--- src/rtl/muldiv_sequencer.sv ---
// muldiv_sequencer: sequences the shared multiplier/divider and HI/LO writeback.
// Optional divide-by-zero trap: define MULDIV_DIVZERO_TRAP_EN to enable.
//
// Ports:
//   clock       in   system clock, rising edge
//   reset       in   synchronous active-low reset
//   start       in   one-cycle request, accepted only in IDLE
//   op          in   0=mult, 1=div, sampled with start
//   b_in[31:0]  in   divisor, sampled with start (zero check only)
//   mult_hi/lo  in   multiplier results
//   div_hi/lo   in   divider results (remainder/quotient)
//   unit_sel    out  latched op, selects unit and HI/LO muxes
//   unit_start  out  one-cycle launch pulse to the selected unit
//   hi_write    out  HI write enable
//   lo_write    out  LO write enable
//   hi_data     out  value for HI (0 outside writeback)
//   lo_data     out  value for LO (0 outside writeback)
//   busy        out  high while not IDLE
//   done        out  one-cycle completion pulse
//   div_zero    out  one-cycle divide-by-zero pulse
module muldiv_sequencer #(
    parameter int MULT_CYCLES = 32,
    parameter int DIV_CYCLES  = 32
) (
    input  logic        clock,
    input  logic        reset,
    input  logic        start,
    input  logic        op,
    input  logic [31:0] b_in,
    input  logic [31:0] mult_hi,
    input  logic [31:0] mult_lo,
    input  logic [31:0] div_hi,
    input  logic [31:0] div_lo,
    output logic        unit_sel,
    output logic        unit_start,
    output logic        hi_write,
    output logic        lo_write,
    output logic [31:0] hi_data,
    output logic [31:0] lo_data,
    output logic        busy,
    output logic        done,
    output logic        div_zero
);

`ifdef MULDIV_DIVZERO_TRAP_EN
    localparam logic TRAP_EN = 1'b1;
`else
    localparam logic TRAP_EN = 1'b0;
`endif

    localparam logic [5:0] MULT_LOAD = 6'(MULT_CYCLES - 1);
    localparam logic [5:0] DIV_LOAD  = 6'(DIV_CYCLES - 1);

    typedef enum logic [2:0] {
        S_IDLE,
        S_LAUNCH,
        S_RUN,
        S_WB,
        S_ZERO
    } state_t;

    state_t      r_state;
    state_t      w_next;
    logic [5:0]  r_cnt;
    logic        r_op;
    logic        w_accept;
    logic        w_zero;

    assign w_accept = (r_state == S_IDLE) && start;
    // With the trap compiled out this is constant 0, so ZERO is unreachable.
    assign w_zero   = TRAP_EN & op & (b_in == 32'd0);

    // State register
    always_ff @(posedge clock) begin
        if (!reset) begin
            r_state <= S_IDLE;
        end else begin
            r_state <= w_next;
        end
    end

    // Latency counter and latched operation select
    always_ff @(posedge clock) begin
        if (!reset) begin
            r_cnt <= 6'd0;
            r_op  <= 1'b0;
        end else begin
            if (w_accept) begin
                r_op <= op;
            end
            if (r_state == S_LAUNCH) begin
                r_cnt <= r_op ? DIV_LOAD : MULT_LOAD;
            end else if (r_state == S_RUN && r_cnt != 6'd0) begin
                r_cnt <= r_cnt - 6'd1;
            end
        end
    end

    // Next-state logic
    always_comb begin
        w_next = r_state;
        unique case (r_state)
            S_IDLE: begin
                if (start) begin
                    w_next = w_zero ? S_ZERO : S_LAUNCH;
                end
            end
            S_LAUNCH: w_next = S_RUN;
            S_RUN: begin
                if (r_cnt == 6'd0) begin
                    w_next = S_WB;
                end
            end
            S_WB:     w_next = S_IDLE;
            S_ZERO:   w_next = S_IDLE;
            default:  w_next = S_IDLE;
        endcase
    end

    // Output logic
    always_comb begin
        unit_sel   = r_op;
        unit_start = 1'b0;
        hi_write   = 1'b0;
        lo_write   = 1'b0;
        hi_data    = 32'd0;
        lo_data    = 32'd0;
        busy       = (r_state != S_IDLE);
        done       = 1'b0;
        div_zero   = 1'b0;
        unique case (r_state)
            S_IDLE:   ;
            S_LAUNCH: unit_start = 1'b1;
            S_RUN:    ;
            S_WB: begin
                hi_write = 1'b1;
                lo_write = 1'b1;
                done     = 1'b1;
                hi_data  = r_op ? div_hi : mult_hi;
                lo_data  = r_op ? div_lo : mult_lo;
            end
            S_ZERO: begin
                done     = 1'b1;
                div_zero = TRAP_EN;
            end
            default:  ;
        endcase
    end

endmodule

--- config.mk ---
export PLATFORM = asap7
export DESIGN_NAME = muldiv_sequencer
export DESIGN_NICKNAME = d
export VERILOG_FILES = /design/src/rtl/muldiv_sequencer.sv
export SDC_FILE = /design/constraint.sdc
export NUM_CORES = 1
export LEC_CHECK = 0
export ABC_AREA = 1
export BUFFER_PORTS_ARGS = -buffer_cell BUFx2_ASAP7_75t_R
export CAP_MARGIN = 20
export CORE_MARGIN = 3
export CORE_UTILIZATION = 32
export CORNER = TC
export CTS_BUF_LIST = BUFx4_ASAP7_75t_R BUFx8_ASAP7_75t_R
export CTS_CLUSTER_DIAMETER = 30
export CTS_CLUSTER_SIZE = 40
export DETAILED_ROUTE_END_ITERATION = 16
export PLACE_DENSITY = 0.8
export SKIP_LAST_GASP = 1
export SLEW_MARGIN = 20
export SYNTH_ARGS = -nofsm -noshare
export SYNTH_HDL_FRONTEND = slang
export SYNTH_SLANG_ARGS = --single-unit
--- constraint.sdc ---
# times in ps, capacitances in fF
create_clock -name clock -period 180 [get_ports clock]
set_input_delay 18 -clock clock [delete_from_list [all_inputs] [get_ports clock]]
set_output_delay 18 -clock clock [all_outputs]
set_load 2 [all_outputs]
**Yosys cells after proc, flatten, opt, wreduce, memory -nomap -nowiden**

Index checks and enable logic that the tools add are counted.

- Add/sub/neg operators: 1
- Multiply operators: 0
- Divide/modulo/power cells: 0
- $lt $le $gt $ge: 0
- Equal/unequal tests: 6
- Shifts and indexed selects: 0
- Multiplexer cells: 12
- Bitwise operators: 1
- Reduce and logical (&&, ||, !) cells: 10

Operators with widths:

| cell | count |
|---|---|
| $mux W32 | 4 |
| $mux W5 | 2 |
| $pmux W3 S3 | 1 |
| $eq A3 B2 Y1 const B | 2 |
| $logic_not A6 Y1 | 1 |
| $mux W3 | 2 |
| $reduce_bool A6 Y1 | 1 |
| $sub A6 B1 Y6 const B | 1 |
| $reduce_or A2 Y1 | 2 |
| $eq A3 B1 Y1 const B | 1 |
| $eq A3 B3 Y1 const B | 1 |
| $logic_not A3 Y1 | 1 |
| $mux W1 | 3 |
| $reduce_bool A3 Y1 | 1 |
| $logic_and A1 B1 Y1 | 2 |
| $ne A2 B1 Y1 const B | 1 |
| $ne A2 B2 Y1 const B | 1 |
| $reduce_and A2 Y1 | 1 |
| $reduce_bool A2 Y1 | 1 |
| $not A1 Y1 | 1 |

- Bits in registers: 10
- Latch bits: 0
- Memory bits (writable): 0
- ROM bits: 0
- Input port bits: 164
- Logic and storage cells: 34
- Memories: 0

**Logic depth before layout (Yosys ltp)**

Gate-level depths: netlist of run 1.

- Depth after elaboration: 4
- Gate-level depth with buffers: 6

**Worst setup path after synthesis of run 1**

Ideal clock, no wire load.

- Kind: register to register
- Start point: register r_cnt[0]
- End point: register r_cnt[0]
- Library setup time: 20.7 ps
- Arrival time: 181.6 ps
- Setup slack: -22.2 ps
- Cell stages (with the launch flop): 6
- Period minus slack after synthesis: 202.2 ps
- Cells stage by stage: DFFHQNx1 NAND2x2 NOR2x2 AOI21x1 NOR3x1 NOR2x1

- Longest elaborated chain between the ends: 3
- Elaborated cells on any way between the ends: 6

Ends and longest elaborated chain:

| element | RTL line | source |
|---|---|---|
| start, declared | 64 | `logic [5:0] r_cnt;` |
| start signal, assigned | 92 | `r_cnt <= r_op ? DIV_LOAD : MULT_LOAD;` |
| start signal, assigned | 94 | `r_cnt <= r_cnt - 6'd1;` |
| $sub A6 B1 Y6 or $reduce_bool A6 Y1 (tied branches) | 94, 93 |  |
| $mux W5 or $logic_and A1 B1 Y1 (tied branches) | 93 | `end else if (r_state == S_RUN && r_cnt != 6'd0) begin` |
| $mux W5 or $reduce_bool A2 Y1 (tied branches) | -- |  |

Several ways; a longest one is shown, not always the timed one. The select of a mux whose other input is x is not followed.
A chain may end at the register's enable or synchronous reset.

**Worst setup path in the final report of run 1**

- Start point: register r_state[1]
- End point: output port lo_data[14]

- Longest elaborated chain between the ends: 2

Ends and longest elaborated chain:

| element | RTL line | source |
|---|---|---|
| start, declared | 62 | `state_t r_state;` |
| start signal, assigned | 78 | `r_state <= w_next;` |
| $eq A3 B2 Y1 | 131 | `unique case (r_state)` |
| $mux W32 | 131 |  |
| end, declared | 39 | `output logic [31:0] lo_data,` |

No other way between the ends.

==> qor.yml, run 1 <==
placed_cells: 476
n_fill_cell: 388
port_buffers: 201
fp-row-count: 30
violations: "negative setup slack"
grt_pass1_vias: 2807
rsz0062_at_grt: "yes"
setup-violations-final: 78
wl_per_cell_um: 2.76
placed_area_um2: 40.2
instances_no_fill: 487
cts_tree: "done"
synth.most_common_cell: "OA21x2"
finalCriticalPeriod_ps: 256
final_nets: 592
clk_pin_slew_ps: 14
drtIter0Drc: 11
clock-root-buffer: "BUFx4"
peakVddDrop_mv: 2.20
drive_above_1_share_pct: 89.5
period_share_pct: 142
ios: 235
final.setup.worst_slack_ps: -76.3
clk_latency_ps: 47
ys_types: 21
die_x_um: 14.6
gp_congestion: 0.537
tightest_slew_ps: 41.9
wl_m3_um: 446
initial_utilization_pct: 34.1
clock-sinks: 9
grt_start_max_net_pins: 30
ff2ff_path_depth: 7
n_antenna_cell: 0
drv_slew: 0
yosysTopAreaCell: "OA21x2"
ys.flop_type: "DFFHQNx1"
die_y_um: 14.6
fin_hold_ws_ps: 3.54
max_freq_mhz: 3900
clk_path_buf_depth: 2
cellLeakagePower_nw: 51.2
wl_m4_um: 243
r2r_start: "r_state[1]$_SDFFE_PN0P_"
cp-startpoint: "r_state[1]$_SDFFE_PN0P_"
critPathKind: "reg -> out"
syn_to_final_growth_pct: 76.3
crit_required_ps: 162
finalInstanceArea_um2: 41.6
place_ws_ps: -29.7
drc: 0
grt_usage_pct: 6.95
viasPerCell: 6.18
drtAntennaViolNets: 0
post-dp-hpwl_um: 1210
power.density_nw_per_um2: 9300
min_from: "op"
endpoint_kind: "output pin"
critPathCapture: "lo_data[14]"
synth_area_leaders: "OA21x2 (56%), DFFHQNx1 (11%), BUFx2 (5.9%), AOI21x1 (4.5%), BUFx6f (3.7%)"
status: "complete, but fails checks"
avgSynthCellArea_um2: 0.109
max_slew_margin_pct: 86.9
synth_warnings: 1
synthTopCellsByCount: "OA21x2 (129), BUFx2 (19), AOI21x1 (9), DFFHQNx1 (9), INVx1 (8)"
rrSetupSlack_ps: -26
cp_max_fo: 23
ys_ff_latch: 9
num_vias: 3011
dr.pass1.iters: 4
synth_top_area_share_pct: 55.8
synth_cells: 216
r2r_end: "r_cnt[1]$_SDFFE_PN0P_"
timing.setup.tns_ps: -5097
grt_remaining_overflow: 0
core-area_um2: 69.1
h-tree-depth: 1
synth-seq-area-share_pct: 11.1
synthesis.area_um2: 23.6
hold_viol_final: 0
cap_viol_max_count: 0
ys_async_sr_fraction_pct: 0
wl_um: 1340
dieArea_um2: 213
cts_made_buffers: 3
worstPathArrival_ps: 238
skew_ps: 1.35
syn_nets: 380
hold_class: "in -> reg"
wl_m2_um: 425
worstSetupStartpointType: "flip-flop"
grt_pass1_wl_um: 1790
[layer usage]
metal,up-vias,global-route usage [%]
M1,1181,-
M2,1454,12.4
M3,263,10.3
M4,111,5.65
M5,2,6.73
M6,0,0
M7,-,0
[sequential cells by signal, summed over array words and instances (netlist names)]
name and flops:
unit_sel 1, r_state 2, r_cnt 6
[where the power goes]
part	switching [mW]	leakage [nW]	internal [mW]	total (mW)
logic	0.114	48.6	0.131	0.245
clock network	0.0218	0.477	0.0395	0.0614
registers	0.00860	2.13	0.0720	0.0806
total	0.145	51.2	0.242	0.387
[per-stage QoR]
| stage | total power, mW | utilization, % |
|---|---|---|
| after floorplan | 0.223 | - |
| after global placement | 0.312 | 58.1 |
| after detailed placement | 0.315 | 58.1 |
| after CTS | 0.378 | 59.0 |
| after global routing | 0.402 | 60.1 |
| final | 0.387 | 60.1 |
[how the worst min path moves through the flow]
stage	depth (start not counted)	to
finish	2	unit_sel$_SDFFE_PN0P_
CTS	2	unit_sel$_SDFFE_PN0P_
global route	2	unit_sel$_SDFFE_PN0P_
detailed placement	2	unit_sel$_SDFFE_PN0P_
global placement	2	r_state[1]$_SDFFE_PN0P_
floorplan	2	r_state[0]$_SDFFE_PN0P_
[cells by family after synthesis]
kind of cell	after synthesis	share of synthesized area [%]
AO/OA/AOI/OAI	144	63.3
XOR/XNOR	2	1.36
other	1	0.186
buffers and inverters	36	12.7
flip-flops	9	11.1
AND/OR/NAND/NOR	24	11.4
[timing repair]
item	in CTS	in global routing
setup endpoints to repair	77	78
endpoints found under the hold margin	2	0
setup buffers	1	3
gates resized for setup	2	7
hold buffers	1	0
cloned	0	2
pin swaps	0	1
[placed cells by master (no fill, tap or decap), types with 3 or more instances in the layout]
cell type	instances
BUFx3	19
INVx1	7
NOR2x1	5
OA21x2	129
DFFHQNx1	7
BUFx6f	10
OAI21x1	5
BUFx4	4
NOR2x2	3
NAND2x1	6
NAND2x2	3
AOI21x1	9
BUFx2	202
[area by class of cell]
cell class	count	area [um2]	area share, %
timing repair buffer	233	18.2	43.8
multi-input combinational	170	18.0	43.2
sequential	9	2.65	6.38
tap	60	1.75	4.21
inverter	10	0.510	1.23
clock buffer	4	0.408	0.982
tie	1	0.0437	0.105
[worst max-delay path, stage by stage (launching register included)]
cell	delay, ps
DFFHQNx2	65
NOR2x2	22
BUFx6f	31
OA21x2	26
OA21x2	21
BUFx2	21
No activity file was read; power rests on OpenSTA's default activity.
==> inputs of run 2 (changes only) <==
--- a/config.mk
+++ b/config.mk
@@ -5,16 +5,16 @@
 export SDC_FILE = /design/constraint.sdc
 export NUM_CORES = 1
 export LEC_CHECK = 0
-export ABC_AREA = 1
 export BUFFER_PORTS_ARGS = -buffer_cell BUFx2_ASAP7_75t_R
 export CAP_MARGIN = 20
 export CORE_MARGIN = 3
-export CORE_UTILIZATION = 32
+export CORE_UTILIZATION = 33
 export CORNER = TC
 export CTS_BUF_LIST = BUFx4_ASAP7_75t_R BUFx8_ASAP7_75t_R
 export CTS_CLUSTER_DIAMETER = 30
 export CTS_CLUSTER_SIZE = 40
 export DETAILED_ROUTE_END_ITERATION = 16
+export GPL_TIMING_DRIVEN = 0
 export PLACE_DENSITY = 0.8
 export SKIP_LAST_GASP = 1
 export SLEW_MARGIN = 20
==> run 2 against run 1 <==
Compared with the run above:
- the run still ends with negative setup slack unresolved
- sequential cell count did not move
- synthesized area rose by 9.1%
- final area rose by 38%
- power rose by 45%
- first-iteration DRC count rose to 6.1 times the previous value
- clock power rose by 1%
- critical path depth rose by 2
- final cell count rose by 19%
- register-to-register slack got worse by 2 ps
- combinational power rose by 73%
- largest cell class unchanged
==> qor.yml, run 2 <==
yosysTopAreaCell: "AND2x2"
cp_max_fo: 5  # -78%
power.density_nw_per_um2: 9750  # +4.8%
placed_cells: 539  # +13%
pwr-share-comb_pct: 75.5  # +12 points
ys.flop_type: "DFFHQNx1"
synthTopCellsByCount: "AND2x2 (132), AO21x1 (68), BUFx2 (26)"
clk_latency_ps: 47  # about the same
syn_nets: 440  # +16%
fin_util_pct: 78.0  # +18 points
endpoint_kind: "output pin"
placed_area_um2: 46.3  # +15%
instances_no_fill: 580  # +19%
grt_remaining_overflow: 0  # unchanged
drive_above_1_share_pct: 81.3  # -8.2 points
viasPerCell: 5.92  # -4.3%
status: "complete, but fails checks"
initial_utilization_pct: 34.9  # +0.80 points
h-tree-depth: 1  # unchanged
drtIter0Drc: 67  # +56
avgSynthCellArea_um2: 0.0932  # -15%
worstPathArrival_ps: 254  # +16 ps
largest_reg_flops: 6  # unchanged
max_slew_margin_pct: 88.1  # +1.2 points
p_clk_share_pct: 11.1  # -4.8 points
n_antenna_cell: 0  # unchanged
worstSetupStartpointType: "flip-flop"
final_common_cell: "BUFx2"
gp_congestion: 0.529  # -1.6%
switching_share_pct: 31.1  # -6.3 points
tightest_slew_ps: 38.0  # -3.88 ps
max_stage_delay_ps: 56  # -9 ps
drv_slew: 0  # unchanged
num_vias: 3431  # +14%
peakVddDrop_mv: 3.01  # +37%
layout_common_cells: "BUFx2 (158), AND2x2 (81), AO21x1 (68)"
crit_chain: "BUFx3 -> BUFx6f -> BUFx12f -> AND2x4 -> AO21x1 -> AND2x2 -> BUFx6f"
core-area_um2: 73.7  # +6.6%
fp-row-count: 31  # +3.3%
synthSimpleGateAreaFrac_pct: 50.9  # +39 points
grt_pass1_wl_um: 1980  # +10%
die_x_um: 14.8  # +1.7%
ys_types: 20  # -4.8%
final.setup.worst_slack_ps: -92.2  # -15.9 ps
cap_viol_max_count: 0  # unchanged
wl_um: 1610  # +20%
synthXorXnorAreaFrac_pct: 0  # -1.4 points
finalInstanceArea_um2: 57.4  # +38%
port_buffers: 201  # unchanged
seqPwrFrac_pct: 13.4  # -7.4 points
synth_comb_area_leader: "simple AND/OR/NAND/NOR gates"
post-dp-hpwl_um: 1250  # +3.4%
synth-seq-area-share_pct: 10.2  # -0.93 points
ios: 235  # unchanged
violations: "negative setup slack"
hold_class: "in -> reg"
final_nets: 683  # +15%
finalCriticalPeriod_ps: 272  # +15.9 ps
setup-violations-final: 77  # -1.3%
ys_async_sr_fraction_pct: 0  # unchanged
synth_cells: 276  # +28%
n_fill_cell: 351  # -9.5%
dr.pass1.iters: 2  # -2
clk_pin_slew_ps: 14  # about the same
regMostFlops: "r_cnt"
switchingPower_mw: 0.174  # +20%
die_y_um: 14.8  # +1.7%
clk_path_buf_depth: 2  # unchanged
grt_start_max_net_pins: 11  # -63%
postCtsHoldBufs: 0  # -1
crit_required_ps: 162  # about the same
critPathKind: "reg -> out"
cellLeakagePower_nw: 79.4  # +55%
synth_top_area_share_pct: 44.9  # -11 points
p_int_mw: 0.386  # +59%
cts_tree: "done"
clock-sinks: 9  # unchanged
cp_slowest_cell: "DFFHQNx1"
period_share_pct: 151  # +8.8 points
synth.most_common_cell: "AND2x2"
crit_top_cell: "BUFx6f"
cts_made_buffers: 3  # unchanged
drtAntennaViolNets: 0  # unchanged
dieArea_um2: 220  # +3.4%
synth_area_leaders: "AND2x2 (45%), AO21x1 (23%), DFFHQNx1 (10%), BUFx2 (7.4%), AND4x2 (1.8%)"
hold_viol_final: 0  # unchanged
synthesis.area_um2: 25.7  # +9.1%
grt_usage_pct: 7.33  # +0.38 points
grt_pass1_vias: 3173  # +13%
yosys.area_share.adder_pct: 0  # unchanged
skew_ps: 1.57  # +0.221 ps
ys_ff_latch: 9  # unchanged
rsz0062_at_grt: "yes"
syn_to_final_growth_pct: 123
synth_compound_area_share_pct: 29.1  # -34 points
max_freq_mhz: 3670  # -5.8%
synth_warnings: 1  # unchanged
drc: 0  # unchanged
wl_per_cell_um: 2.77  # +0.35%
clock-root-buffer: "BUFx4"
## run 2: per-stage QoR
stage / setup TNS (ps) / power (mW) / worst slack [ps] / hold WS, ps
floorplan: -625 / 0.302 / -34.0 / 40.1
global placement: -2230 / 0.377 / -45.2 / 58.3
global route: -6280 / 0.576 / -97.5 / 9.92
finish: -5846 / 0.560 / -92.2 / 9.10
CTS: -5741 / 0.481 / -88.2 / 9.69
detailed placement: -2297 / 0.381 / -44.9 / 61.0
## run 2: critical path, delay by kind of cell (launching register included)
family / cells / cell delay (ps)
AOI/OAI and AO/OA: 1 / 23
DFF: 1 / 56
and+or+nand+nor: 2 / 39
buffers and inverters: 4 / 87
## run 2: what timing repair did
item                                    4_1_cts  5_1_grt
cloned                                        3        9
gates resized for setup                      41      142
pin swaps                                     9       44
hold endpoints to repair                      0        0
endpoints found under the setup margin       77       78
setup buffers                                16       11
## run 2: kinds of logic (layout without fill, tap and decap cells)
logic type	count (synthesis)	in the layout
simple gates	148	148
flops	9	9
other cells	1	1
buf+inv	38	280
compound gates	80	80
## run 2: routing by layer
metal | GRT usage, % | share of wire [%] | wire [um]
M2 | 11.9 | 28 | 446
M4 | 8.21 | 21 | 341
M5 | 6.47 | 13 | 213
M3 | 10.7 | 38 | 602
M7 | 0 | 0 | 0
M6 | 0 | 0 | 0
## run 2: cell type report
type,instances,area [um2],share of cell area [%]
sequential,9,2.62,4.57
tap,62,1.81,3.15
multi-input combinational,228,23.9,41.6
timing repair buffer,238,23.1,40.3
tie,1,0.0437,0.0761
buffer,27,4.90,8.53
inverter,11,0.642,1.12
clock buffer,4,0.408,0.711
## run 2: power groups by stage
| stage | logic, mW | registers [mW] | clock network, mW |
|---|---|---|---|
| 6_report | 0.423 | 0.0749 | 0.0621 |
| 4_1_cts | 0.344 | 0.0752 | 0.0618 |
| 2_1_floorplan | 0.223 | 0.0792 | 0 |
| 3_3_place_gp | 0.297 | 0.0801 | 0 |
| 5_1_grt | 0.438 | 0.0752 | 0.0637 |
| 3_5_place_dp | 0.301 | 0.0804 | 0 |
## run 2: worst paths after layout
check	from	end	slack (ps)	cells after the start
setup / recovery	unit_sel$_SDFFE_PN0P_	lo_data[21]	-92	7
hold / removal	start	r_state[0]$_SDFFE_PN0P_	9	3
setup reg to reg	r_state[1]$_SDFFE_PN0P_	r_cnt[0]$_SDFFE_PN0P_	-28	7
hold reg to reg	r_cnt[5]$_SDFFE_PP0P_	r_cnt[5]$_SDFFE_PP0P_	68	2
